File: src/rtl/imem_port_arbiter.sv
// Shares the single instruction-memory port between the fetch stage and the
// boot/debug loader, with a starvation counter that forces a loader grant.
module imem_port_arbiter #(
    parameter int unsigned XLEN       = 2,
    parameter int unsigned MEM_BYTES  = 1 << 20,
    parameter int unsigned STARVE_MAX = 4,
    parameter logic [31:0] NOP_INSTR  = 32'h0000_0013
) (
    input  logic                         i_clk,
    input  logic                         i_rst,
    input  logic                         i_f_req,
    input  logic [(1 << (XLEN+4))-1:0]   i_f_adr,
    output logic                         o_f_gnt,
    output logic                         o_f_rvalid,
    output logic [31:0]                  o_f_instr,
    output logic                         o_f_err,
    input  logic                         i_flush,
    input  logic                         i_l_req,
    input  logic [(1 << (XLEN+4))-1:0]   i_l_adr,
    input  logic [31:0]                  i_l_wdata,
    input  logic [3:0]                   i_l_be,
    output logic                         o_l_gnt,
    output logic                         o_l_done,
    output logic                         o_l_err,
    output logic [(1 << (XLEN+4))-1:0]   o_mem_adr,
    output logic                         o_mem_we,
    output logic [3:0]                   o_mem_be,
    output logic [31:0]                  o_mem_wdata,
    input  logic [31:0]                  i_mem_rdata,
    output logic [3:0]                   o_starve_cnt
);

    localparam int unsigned AW = 1 << (XLEN + 4);
    localparam logic [AW-1:0] LAST_WORD  = AW'(MEM_BYTES - 4);
    localparam logic [3:0]    STARVE_LIM = 4'(STARVE_MAX);

    typedef enum logic {ARB_F, ARB_L} arb_e;

    arb_e        state_q, state_d;
    logic [3:0]  starve_q, starve_d;
    logic        f_rvalid_q, f_rvalid_d;
    logic [31:0] f_instr_q, f_instr_d;
    logic        f_err_q, f_err_d;
    logic        l_done_q, l_done_d;
    logic        l_err_q, l_err_d;

    logic f_gnt, l_gnt, f_legal, l_legal;

    assign f_legal = (i_f_adr[1:0] == 2'b00) && (i_f_adr <= LAST_WORD);
    assign l_legal = (i_l_adr[1:0] == 2'b00) && (i_l_adr <= LAST_WORD);

    // Grant selection, starvation counter and next-state/response logic.
    always_comb begin
        f_gnt      = 1'b0;
        l_gnt      = 1'b0;
        starve_d   = 4'd0;
        state_d    = state_q;
        f_rvalid_d = 1'b0;
        f_instr_d  = f_instr_q;
        f_err_d    = f_err_q;
        l_done_d   = 1'b0;
        l_err_d    = l_err_q;

        if (state_q == ARB_L) begin
            l_gnt = i_l_req;
            f_gnt = i_f_req && !i_l_req;
        end else begin
            f_gnt = i_f_req;
            l_gnt = i_l_req && !i_f_req;
        end

        if (i_l_req && !l_gnt) begin
            starve_d = (starve_q >= STARVE_LIM) ? STARVE_LIM : starve_q + 4'd1;
        end

        // Switch in the same edge the counter saturates so the forced grant lands next cycle.
        case (state_q)
            ARB_F:   if (starve_d == STARVE_LIM) state_d = ARB_L;
            ARB_L:   if (l_gnt || !i_l_req)      state_d = ARB_F;
            default: state_d = ARB_F;
        endcase

        if (f_gnt) begin
            f_rvalid_d = 1'b1;
            f_instr_d  = f_legal ? i_mem_rdata : NOP_INSTR;
            f_err_d    = !f_legal;
        end

        if (l_gnt) begin
            l_done_d = 1'b1;
            l_err_d  = !l_legal;
        end
    end

    always_comb begin
        o_mem_adr   = i_f_adr;
        o_mem_we    = 1'b0;
        o_mem_be    = 4'b0000;
        o_mem_wdata = 32'd0;
        if (l_gnt) begin
            o_mem_adr   = i_l_adr;
            o_mem_we    = l_legal;
            o_mem_be    = i_l_be;
            o_mem_wdata = i_l_wdata;
        end
    end

    always_ff @(posedge i_clk or posedge i_rst) begin
        if (i_rst) begin
            state_q    <= ARB_F;
            starve_q   <= 4'd0;
            f_rvalid_q <= 1'b0;
            f_instr_q  <= 32'd0;
            f_err_q    <= 1'b0;
            l_done_q   <= 1'b0;
            l_err_q    <= 1'b0;
        end else begin
            state_q    <= state_d;
            starve_q   <= starve_d;
            f_rvalid_q <= f_rvalid_d;
            f_instr_q  <= f_instr_d;
            f_err_q    <= f_err_d;
            l_done_q   <= l_done_d;
            l_err_q    <= l_err_d;
        end
    end

    // Flush masks the response that is already registered for this cycle.
    assign o_f_rvalid   = f_rvalid_q && !i_flush;
    assign o_f_instr    = f_instr_q;
    assign o_f_err      = f_err_q;
    assign o_f_gnt      = f_gnt;
    assign o_l_gnt      = l_gnt;
    assign o_l_done     = l_done_q;
    assign o_l_err      = l_err_q;
    assign o_starve_cnt = starve_q;

endmodule

File: config.mk
export PLATFORM = asap7
export DESIGN_NAME = imem_port_arbiter
export DESIGN_NICKNAME = d
export VERILOG_FILES = /design/src/rtl/imem_port_arbiter.sv
export SDC_FILE = /design/constraint.sdc
export NUM_CORES = 1
export LEC_CHECK = 0
export ABC_AREA = 1
export BUFFER_PORTS_ARGS = -buffer_cell BUFx2_ASAP7_75t_R
export CELL_PAD_IN_SITES_DETAIL_PLACEMENT = 0
export CELL_PAD_IN_SITES_GLOBAL_PLACEMENT = 1
export CORE_MARGIN = 1.5
export CORE_UTILIZATION = 29
export CORNER = BC
export CTS_CLUSTER_SIZE = 10
export DETAILED_ROUTE_END_ITERATION = 12
export GPL_ROUTABILITY_DRIVEN = 0
export PLACE_DENSITY = 0.95
export SLEW_MARGIN = 10
export SYNTH_ARGS = -nofsm -noshare
export SYNTH_HDL_FRONTEND = slang
export SYNTH_SLANG_ARGS = --single-unit
export TNS_END_PERCENT = 10
File: constraint.sdc
# times in ps, capacitances in fF
create_clock -name i_clk -period 360 [get_ports i_clk]
set_input_delay 72 -clock i_clk [delete_from_list [all_inputs] [get_ports i_clk]]
set_output_delay 72 -clock i_clk [all_outputs]
set_load 1 [all_outputs]
==> results of run 1 <==
==> kinds of logic after synthesis <==
| logic type | share of synthesized area (%) |
|---|---|
| and+or+nand+nor | 38.8 |
| buffers and inverters | 11.1 |
| AOI/OAI and AO/OA | 19.9 |
| DFF | 30.0 |
| other | 0.178 |
==> critical path, delay by kind of cell (launching register included) <==
kind	cells	cell delay (ps)
simple gates	1	29
flops	1	56
compound gates	2	44
buf+inv	2	44
==> stage by stage <==
step | utilization, % | worst slack (ps)
floorplan | - | 99.7
finish | 47.3 | 56.2
global placement | 46.7 | 73.8
detailed placement | 46.7 | 72.2
CTS | 47.3 | 61.5
global route | 47.3 | 51.0
==> final cells by class <==
cell class | count | area, um^2 | share of cell area [%]
multi-input combinational | 313 | 28.9 | 37.0
timing repair buffer | 347 | 25.5 | 32.6
sequential | 39 | 14.8 | 18.9
inverter | 79 | 3.50 | 4.48
tap | 94 | 2.74 | 3.51
tie | 40 | 1.75 | 2.24
clock buffer | 6 | 0.744 | 0.952
clock inverter | 2 | 0.175 | 0.224
==> sequential cells by signal, summed over array words and instances (netlist names) <==
register / cells
o_f_instr: 32
o_l_done: 1
o_l_err: 1
o_f_err: 1
f_rvalid_q: 1
o_starve_cnt: 3
==> worst max path at each step <==
stage	to	depth (start not counted)
2_1_floorplan	o_mem_wdata[10]	6
3_3_place_gp	o_mem_we	9
3_5_place_dp	o_mem_we	9
4_1_cts	o_mem_we	7
5_1_grt	o_mem_adr[10]	5
6_report	o_mem_adr[28]	5
==> layout by cell type, fill, tap and decap left out, types with 2 or more instances in the layout <==
cell | netlist | routed
AO21x1 | 64 | 64
INVx1 | 78 | 77
TIEHIx1 | 1 | 39
BUFx4 | 0 | 5
AND2x2 | 103 | 103
AOI21x1 | 4 | 4
AND4x1 | 2 | 2
OR4x1 | 8 | 8
NOR2x1 | 45 | 45
DFFASRHQNx1 | 39 | 39
NAND2x1 | 46 | 46
BUFx6f | 2 | 2
OAI21x1 | 30 | 30
BUFx3 | 0 | 3
AND3x1 | 4 | 4
NAND2x2 | 2 | 2
BUFx2 | 23 | 342
INVx3 | 1 | 2
==> power by group through the flow <==
stage	Combinational (mW)	Clock, mW	Sequential (mW)
after floorplan	0.0872	0	0.101
after global placement	0.183	0	0.101
after detailed placement	0.183	0	0.101
after CTS	0.184	0.115	0.0978
after global routing	0.192	0.120	0.0976
final	0.183	0.113	0.0977
==> per-layer routing <==
metal	vias to the layer above	track usage, %	share of wire [%]
M1	2088	-	-
M2	2432	16.0	31
M3	511	13.8	35
M4	225	7.43	19
M5	2	7.49	15
M6	0	0	0
M7	-	0	0
==> qor.yml, run 1 <==
ir_drop_mv: 2.34
grt.overflow.total: 0
cts.clk_slew.worst_paths_ps: 19
p_clk_share_pct: 28.7
synth_most_common_cell: "AND2x2"
cp.arrival_ps: 232
port_buffers: 342
tightest_slew_ps: 142
comb_power_share_pct: 46.4
clk_path_buf_depth: 2
syn-instance-count: 458
num_antenna_cells: 0
initial_core_util_pct: 29.8
tritoncts: "built"
drv_slew: 0
htreeDepth: 2
num_rows: 47
dieArea_um2: 257
cp_cell_sequence: "AO21x1 > BUFx6f > AND2x2 > AO21x1 > BUFx2"
min_from: "i_mem_rdata[27]"
grt_pass1_wl_um: 2890
max_stage_delay_ps: 56
syn_to_final_growth_pct: 58.6
grt_pass1_vias: 5203
ys_warn_count: 1
synth_top_cell_area_share_pct: 30.0
synth_top_area_cell: "DFFASRHQNx1"
fin_cells: 920
slowest_stage: "DFFASRHQNx1"
reg2reg_slack_ps: 147
m4_length_um: 371
seq_power_share_pct: 24.8
power.leakage_nw: 44.8
cts_hold_buffers: 0
routed_wl_um: 1950
fin_skew_ps: 1.97
wl_per_cell_um: 2.12
first_pass_iters: 4
fin_crit_ps: 304
fillers: 941
drtAntennaViolNets: 0
drt_iter0_drc: 63
wl_m3_um: 683
ctsResizeCount: 0
dieHeight_um: 16.0
drc: 0
fin_tns_setup_ps: 0
end_kind: "output port"
cp.required_ps: 288
max_cap_violations: 0
min_to: "o_f_instr[27]"
hold_path.class: "in2reg"
synthesis.area_um2: 49.2
core_um2: 165
die_x_um: 16.0
whs_path_depth: 3
vias_per_cell: 5.72
cts_buffers: 5
crit_path_start_kind: "flip-flop"
power_switching_uw: 137
place_area_um2: 77.2
cts-root-buf: "BUFx4"
rr_startpoint: "o_starve_cnt[2]"
p_int_uw: 257
cp-startpoint: "o_starve_cnt[2]"
synthTopCellsByCount: "103 x AND2x2, 78 x INVx1, 64 x AO21x1, 46 x NAND2x1, 45 x NOR2x1"
synth_ff_type: "DFFASRHQNx1"
avgSynthCellArea_um2: 0.108
m2Wirelength_um: 598
power_density_nw_per_um2: 5040
worstPathMaxFanout: 68
clock_sinks: 39
dpl.cell_count: 912
slew-limit-headroom_pct: 55.7
status: "completed"
crit_path_frequent_cell: "AO21x1"
grt_max_degree: 69
rsz0062_at_grt: "false"
rr_endpoint: "o_f_instr[4]"
setup_violations: 0
switching_share_pct: 34.8
final_nets: 1026
yosys-top-cells-area: "DFFASRHQNx1 30%, AND2x2 18%, AO21x1 11%, NAND2x1 8.2%, NOR2x1 8.0%"
final_cell_area_um2: 78.1
yosysUniqueCellTypes: 22
hold_ws_ps: 38.1
fmax_mhz: 3290
reg2reg_depth: 6
io_pins: 344
cts_setup_buffers: 0
finalPower_uw: 394
dr_total_vias: 5258
track_usage_pct: 8.85
synth_seq_cells: 39
timing.final.crit_share_pct: 84.4
ys_seq_area_share_pct: 30.0
dp_hpwl_um: 1730
synthArstFlopShare_pct: 100
hold_viol: 0
setup.worst_path.class: "reg2out"
final_layout_size_suffix_gt1_share_pct: 56.2
clkLatencyLatePin_ps: 41
Note: power is estimated with default switching activity, not from simulation.
==> inputs of run 2 (changes only) <==
--- a/config.mk
+++ b/config.mk
@@ -10,7 +10,7 @@
 export CELL_PAD_IN_SITES_DETAIL_PLACEMENT = 0
 export CELL_PAD_IN_SITES_GLOBAL_PLACEMENT = 1
 export CORE_MARGIN = 1.5
-export CORE_UTILIZATION = 29
+export CORE_UTILIZATION = 27
 export CORNER = BC
 export CTS_CLUSTER_SIZE = 10
 export DETAILED_ROUTE_END_ITERATION = 12
==> constraint.sdc (replaced) <==
# times in ps, capacitances in fF
create_clock -name i_clk -period 290 [get_ports i_clk]
set_input_delay 58 -clock i_clk [delete_from_list [all_inputs] [get_ports i_clk]]
set_output_delay 58 -clock i_clk [all_outputs]
set_load 1 [all_outputs]
==> run 2 against run 1 <==
Net effect:
- non-clock buffer count up 8
- worst setup slack worse by 46 ps
- first-iteration DRC count up 22%
- worst hold slack worse by 12 ps
- critical endpoint is now o_mem_adr[18]
- largest cell class unchanged
==> qor.yml, run 2 (synthesis gave the netlist of run 1 again) <==
setup_violations: 0  # unchanged
reg2reg_slack_ps: 96  # -51 ps
syn_to_final_growth_pct: 60.5
dp_hpwl_um: 1760  # +1.8%
first_pass_iters: 2  # -2
core_um2: 178  # +7.7%
power_density_nw_per_um2: 6280  # +25%
grt.overflow.total: 0  # unchanged
multiInputGateArea_um2: 28.9  # about the same
drc: 0  # unchanged
rr_startpoint: "o_starve_cnt[2]"
fin_crit_ps: 280
hold_viol: 0  # unchanged
clk_path_buf_depth: 2  # unchanged
port_buffers: 342  # unchanged
fillers: 1000  # +6.3%
finalPower_uw: 496  # +26%
drtAntennaViolNets: 0  # unchanged
cts.clk_slew.worst_paths_ps: 17  # -2 ps
num_rows: 49  # +4.3%
min_to: "o_f_instr[28]"
crit_path_start_kind: "flip-flop"
min_from: "i_mem_rdata[28]"
layout_common_cells: "342 x BUFx2, 103 x AND2x2, 77 x INVx1"
clkLatencyLatePin_ps: 41  # about the same
drt_iter0_drc: 77  # +22%
whs_path_depth: 3  # unchanged
max_cap_violations: 0  # unchanged
setup.worst_path.class: "reg2out"
cp.arrival_ps: 222  # -10 ps
drv_slew: 0  # unchanged
fin_skew_ps: 1.53  # -0.441 ps
grt_pass1_wl_um: 2810  # -2.6%
die_x_um: 16.5  # +3.0%
dr_total_vias: 5272  # +0.27%
dieHeight_um: 16.5  # +3.0%
vias_per_cell: 5.66  # -0.92%
register_area_um2: 14.8  # unchanged
io_pins: 344  # unchanged
track_usage_pct: 8.32  # -0.53 points
tritoncts: "built"
rsz0062_at_grt: "false"
final_layout_size_suffix_gt1_share_pct: 56.7  # +0.49 points
num_antenna_cells: 0  # unchanged
grt_pass1_vias: 5254  # +0.98%
tightest_slew_ps: 98.9  # -42.8 ps
largest_reg_flops: 32  # unchanged
m2Wirelength_um: 619  # +3.5%
power.leakage_nw: 45.9  # +2.4%
worstPathMaxFanout: 40  # -41%
m4_length_um: 359  # -3.2%
reg2reg_depth: 7  # +1
wl_per_cell_um: 2.13  # +0.59%
initial_core_util_pct: 27.7  # -2.1 points
grt_max_degree: 41  # -41%
wl_m3_um: 723  # +5.9%
final_nets: 1034  # +0.78%
layout_commonest_cell: "BUFx2"
end_kind: "output port"
dieArea_um2: 272  # +6.0%
timing.final.crit_share_pct: 96.6
status: "completed"
htreeDepth: 2  # unchanged
cp.required_ps: 232  # -56 ps
ir_drop_mv: 2.34  # -0.27%
fin_tns_setup_ps: 0  # unchanged
slew-limit-headroom_pct: 69.1  # +13 points
clock_sinks: 39  # unchanged
cts-root-buf: "BUFx4"
fmax_mhz: 3570
routed_wl_um: 1990  # +1.8%
rr_endpoint: "o_f_instr[11]"
hold_path.class: "in2reg"
cts_buffers: 5  # unchanged
[run 2: cell count changes in the layout (fill, tap and decap cells not counted), sizes merged]
cell  change
INV       -2
BUF       +9
[run 2: what timing repair did]
action,in CTS,in global routing
setup buffers,0,0
hold buffers,0,0
setup endpoints to repair,0,3
resized for setup,0,1
[run 2: how the worst max path moves through the flow]
stage	from	end	slack, ps	depth (start not counted)
floorplan	i_l_req	o_mem_wdata[10]	58	6
global placement	i_l_req	o_mem_we	34	9
detailed placement	i_l_req	o_mem_adr[8]	34	7
CTS	o_starve_cnt[2]	o_mem_we	11	7
global route	o_starve_cnt[2]	o_mem_adr[18]	7	5
finish	o_starve_cnt[2]	o_mem_adr[18]	10	5
[run 2: worst max-delay path, stage by stage (launching register included)]
cell and delay, ps:
DFFASRHQNx1 54, AO21x2 32, INVx2 14, BUFx6f 20, AO21x1 23, BUFx2 15
[run 2: report_power, final]
group          switching [mW]  internal (mW)  leakage [nW]
registers            0.000652          0.121          4.07
clock network          0.0648         0.0800         0.761
logic                  0.0991          0.131          41.0
[run 2: layout make-up]
| class | count | share of cell area [%] |
|---|---|---|
| Timing Repair Buffer | 355 | 33.3 |
| Inverter | 79 | 4.43 |
| Tie cell | 40 | 2.21 |
| Clock buffer | 7 | 1.16 |
| Sequential cell | 39 | 18.7 |
| Multi-Input combinational cell | 313 | 36.6 |
| Tap cell | 98 | 3.62 |
[run 2: per-stage QoR]
stage | setup slack, ps | cells | util (%) | cell area [um^2] | hold WS (ps)
finish | 9.99 | 931 | 44.4 | 79.0 | 26.1
global route | 7.33 | 931 | 44.4 | 79.0 | 24.6
CTS | 10.8 | 931 | 44.4 | 79.0 | 25.5
detailed placement | 33.8 | 924 | 43.9 | 78.1 | 39.7
global placement | 33.9 | 924 | 43.9 | 78.1 | 40.0
floorplan | 57.7 | 496 | - | 50.9 | 38.4
[run 2: layer usage]
metal,GRT usage (%),up-vias,share of wire (%)
M1,-,2103,-
M2,16.5,2440,31
M3,13.7,512,36
M4,6.09,217,18
M5,5.44,0,14
M6,0,0,0
M7,0,-,0
==> inputs of run 3 (changes only) <==
--- a/config.mk
+++ b/config.mk
@@ -15,6 +15,7 @@
 export CTS_CLUSTER_SIZE = 10
 export DETAILED_ROUTE_END_ITERATION = 12
 export GPL_ROUTABILITY_DRIVEN = 0
+export GPL_TIMING_DRIVEN = 0
 export PLACE_DENSITY = 0.95
 export SLEW_MARGIN = 10
 export SYNTH_ARGS = -nofsm -noshare
==> run 3 against run 2 <==
Net effect:
- clock power barely moved
- count of clock-buffer cells in the layout fell by 1
- power decreased by 0.11%
- cell count increased by 1.5%
- first-iteration DRC count shrank 45%
- critical path depth is 1 higher
- critical path type unchanged
- largest cell class unchanged
- largest power group unchanged
==> qor.yml, run 3 (synthesis gave the netlist of run 1 again) <==
power_density_nw_per_um2: 6210  # -0.99%
htreeDepth: 2  # unchanged
slew-limit-headroom_pct: 23.9  # -45 points
fmax_mhz: 3630  # +1.6%
dp_hpwl_um: 1800  # +2.1%
whs_path_depth: 3  # unchanged
grt.overflow.total: 0  # unchanged
layout_common_cells: "364 x BUFx2, 103 x AND2x2, 77 x INVx1"
finalPower_uw: 496  # -0.11%
dr_total_vias: 5302  # +0.57%
wl_m3_um: 713  # -1.4%
ir_drop_mv: 2.74  # +17%
cts.clk_slew.worst_paths_ps: 19  # +2 ps
fin_crit_ps: 276  # -4.40 ps
crit_family: "buffers and inverters"
final_nets: 1047  # +1.3%
max_stage_delay_ps: 44  # -9 ps
multiInputGateArea_um2: 28.9  # unchanged
max_cap_violations: 0  # unchanged
path_buf_inv: 3  # unchanged
setup_violations: 0  # unchanged
crit_path_frequent_cell: "BUFx2"
largest_reg_flops: 32  # unchanged
fillers: 1000  # unchanged
initial_core_util_pct: 27.7  # unchanged
reg2reg_slack_ps: 97  # +2 ps
hold_path.class: "in2reg"
grt_max_degree: 40  # -2.4%
min_to: "o_f_instr[25]"
rr_endpoint: "o_f_instr[11]"
syn_to_final_growth_pct: 61.9
seq_power_share_pct: 24.5  # about the same
dieHeight_um: 16.5  # unchanged
drc: 0  # unchanged
end_kind: "output port"
layout_commonest_cell: "BUFx2"
tightest_slew_ps: 243  # +145 ps
final_layout_size_suffix_gt1_share_pct: 57.4  # +0.72 points
rsz0062_at_grt: "false"
io_pins: 344  # unchanged
highest_layer: "M5"
clkLatencyLatePin_ps: 42  # about the same
comb_power_share_pct: 46.7  # +0.4 points
tritoncts: "built"
core_um2: 178  # unchanged
m2Wirelength_um: 624  # +0.81%
cp.required_ps: 232  # about the same
power.leakage_nw: 46.4  # +1.1%
drv_slew: 0  # unchanged
die_x_um: 16.5  # unchanged
hold_viol: 0  # unchanged
num_antenna_cells: 0  # unchanged
vias_per_cell: 5.61  # -0.92%
cp_cell_sequence: "AO21x2 > BUFx3 > BUFx2 > AND2x2 > AO21x1 > BUFx2"
slowest_stage: "DFFASRHQNx1"
cts_hold_buffers: 0  # unchanged
status: "completed"
cts-root-buf: "BUFx4"
min_from: "i_mem_rdata[25]"
p_clk_share_pct: 28.9  # -0.3 points
dieArea_um2: 272  # unchanged
track_usage_pct: 8.43  # +0.11 points
cts_buffers: 5  # unchanged
first_pass_iters: 4  # +2
clk_path_buf_depth: 2  # unchanged
clock_sinks: 39  # unchanged
worstPathMaxFanout: 10  # -75%
drtAntennaViolNets: 0  # unchanged
switching_share_pct: 35.2  # +2.0 points
timing.final.crit_share_pct: 95.0  # -1.5 points
num_rows: 49  # unchanged
crit_path_start_kind: "flip-flop"
wl_per_cell_um: 2.11  # -1.3%
m4_length_um: 353  # -1.7%
cp.arrival_ps: 218  # -4 ps
reg2reg_depth: 9  # +2
register_area_um2: 14.8  # unchanged
p_int_uw: 321  # -3.1%
fin_skew_ps: 2.25  # +0.720 ps
rr_startpoint: "o_starve_cnt[2]"
drt_iter0_drc: 42  # -45%
fin_tns_setup_ps: 0  # unchanged
setup.worst_path.class: "reg2out"
grt_pass1_vias: 5373  # +2.3%
grt_pass1_wl_um: 2860  # +1.9%
power_switching_uw: 174  # +5.9%
port_buffers: 342  # unchanged
routed_wl_um: 1990  # +0.20%
run 3: changes by cell type in the layout (fill, tap and decap cells not counted):
cell / before / now
BUFx8: 1 / 0
INVx3: 1 / 2
BUFx6f: 4 / 2
BUFx3: 9 / 2
INVx5: 0 / 1
BUFx2: 342 / 364
run 3: worst register-to-register path, delay by kind of cell (launching register included):
family,cells,stage delay (ps)
and+or+nand+nor,3,37
DFF,1,44
buffers and inverters,4,71
AOI/OAI and AO/OA,2,37
run 3: how the worst max path moves through the flow:
stage                                from              end  slack, ps  depth (start not counted)
final                     o_starve_cnt[2]    o_mem_adr[37]         14                          6
after global routing      o_starve_cnt[2]    o_mem_adr[37]          6                          6
after floorplan                   i_l_req  o_mem_wdata[10]         58                          6
after detailed placement          i_l_req  o_mem_wdata[17]          3                          8
after CTS                 o_starve_cnt[2]    o_mem_adr[37]          7                          6
after global placement            i_l_req  o_mem_wdata[17]        0.9                          8
run 3: timing repair:
action,CTS,global route
resized for setup,2,1
endpoints found under the setup margin,40,1
pin swaps,0,0
setup buffers,1,0
cloned,0,0
run 3: area by class of cell:
class                   instances  area share (%)
multi-input cells             313            36.3
repair buffers                343            31.4
flip-flops and latches         39            18.5
inverters                      79            4.39
well taps                      98            3.58
plain buffers                  25            2.49
tie cells                      40            2.19
clock buffers                   6           0.933
clock inverters                 2           0.219
run 3: power by group through the flow:
stage               sequential (mW)  combinational (mW)  clock [mW]
floorplan                     0.125               0.108           0
global placement              0.125               0.232           0
detailed placement            0.125               0.232           0
CTS                           0.121               0.233       0.145
global route                  0.121               0.243       0.151
finish                        0.121               0.231       0.143
run 3: per-layer routing:
metal,vias up,global-route usage [%]
M7,-,0
M6,0,0
M5,0,5.74
M4,221,6.41
M3,482,14.1
M2,2469,16.0
M1,2130,-
run 3: per-stage QoR:
step                      instances  area (um^2)  utilization [%]  hold slack, ps  worst slack [ps]
after global routing            945         79.7             44.8            23.4              5.53
after floorplan                 496         50.9                -            38.4              57.7
after detailed placement        936         78.7             44.2            40.3              2.89
after global placement          936         78.7             44.2            39.8             0.890
final                           945         79.7             44.8            24.4              14.4
after CTS                       945         79.7             44.8            24.1              6.58
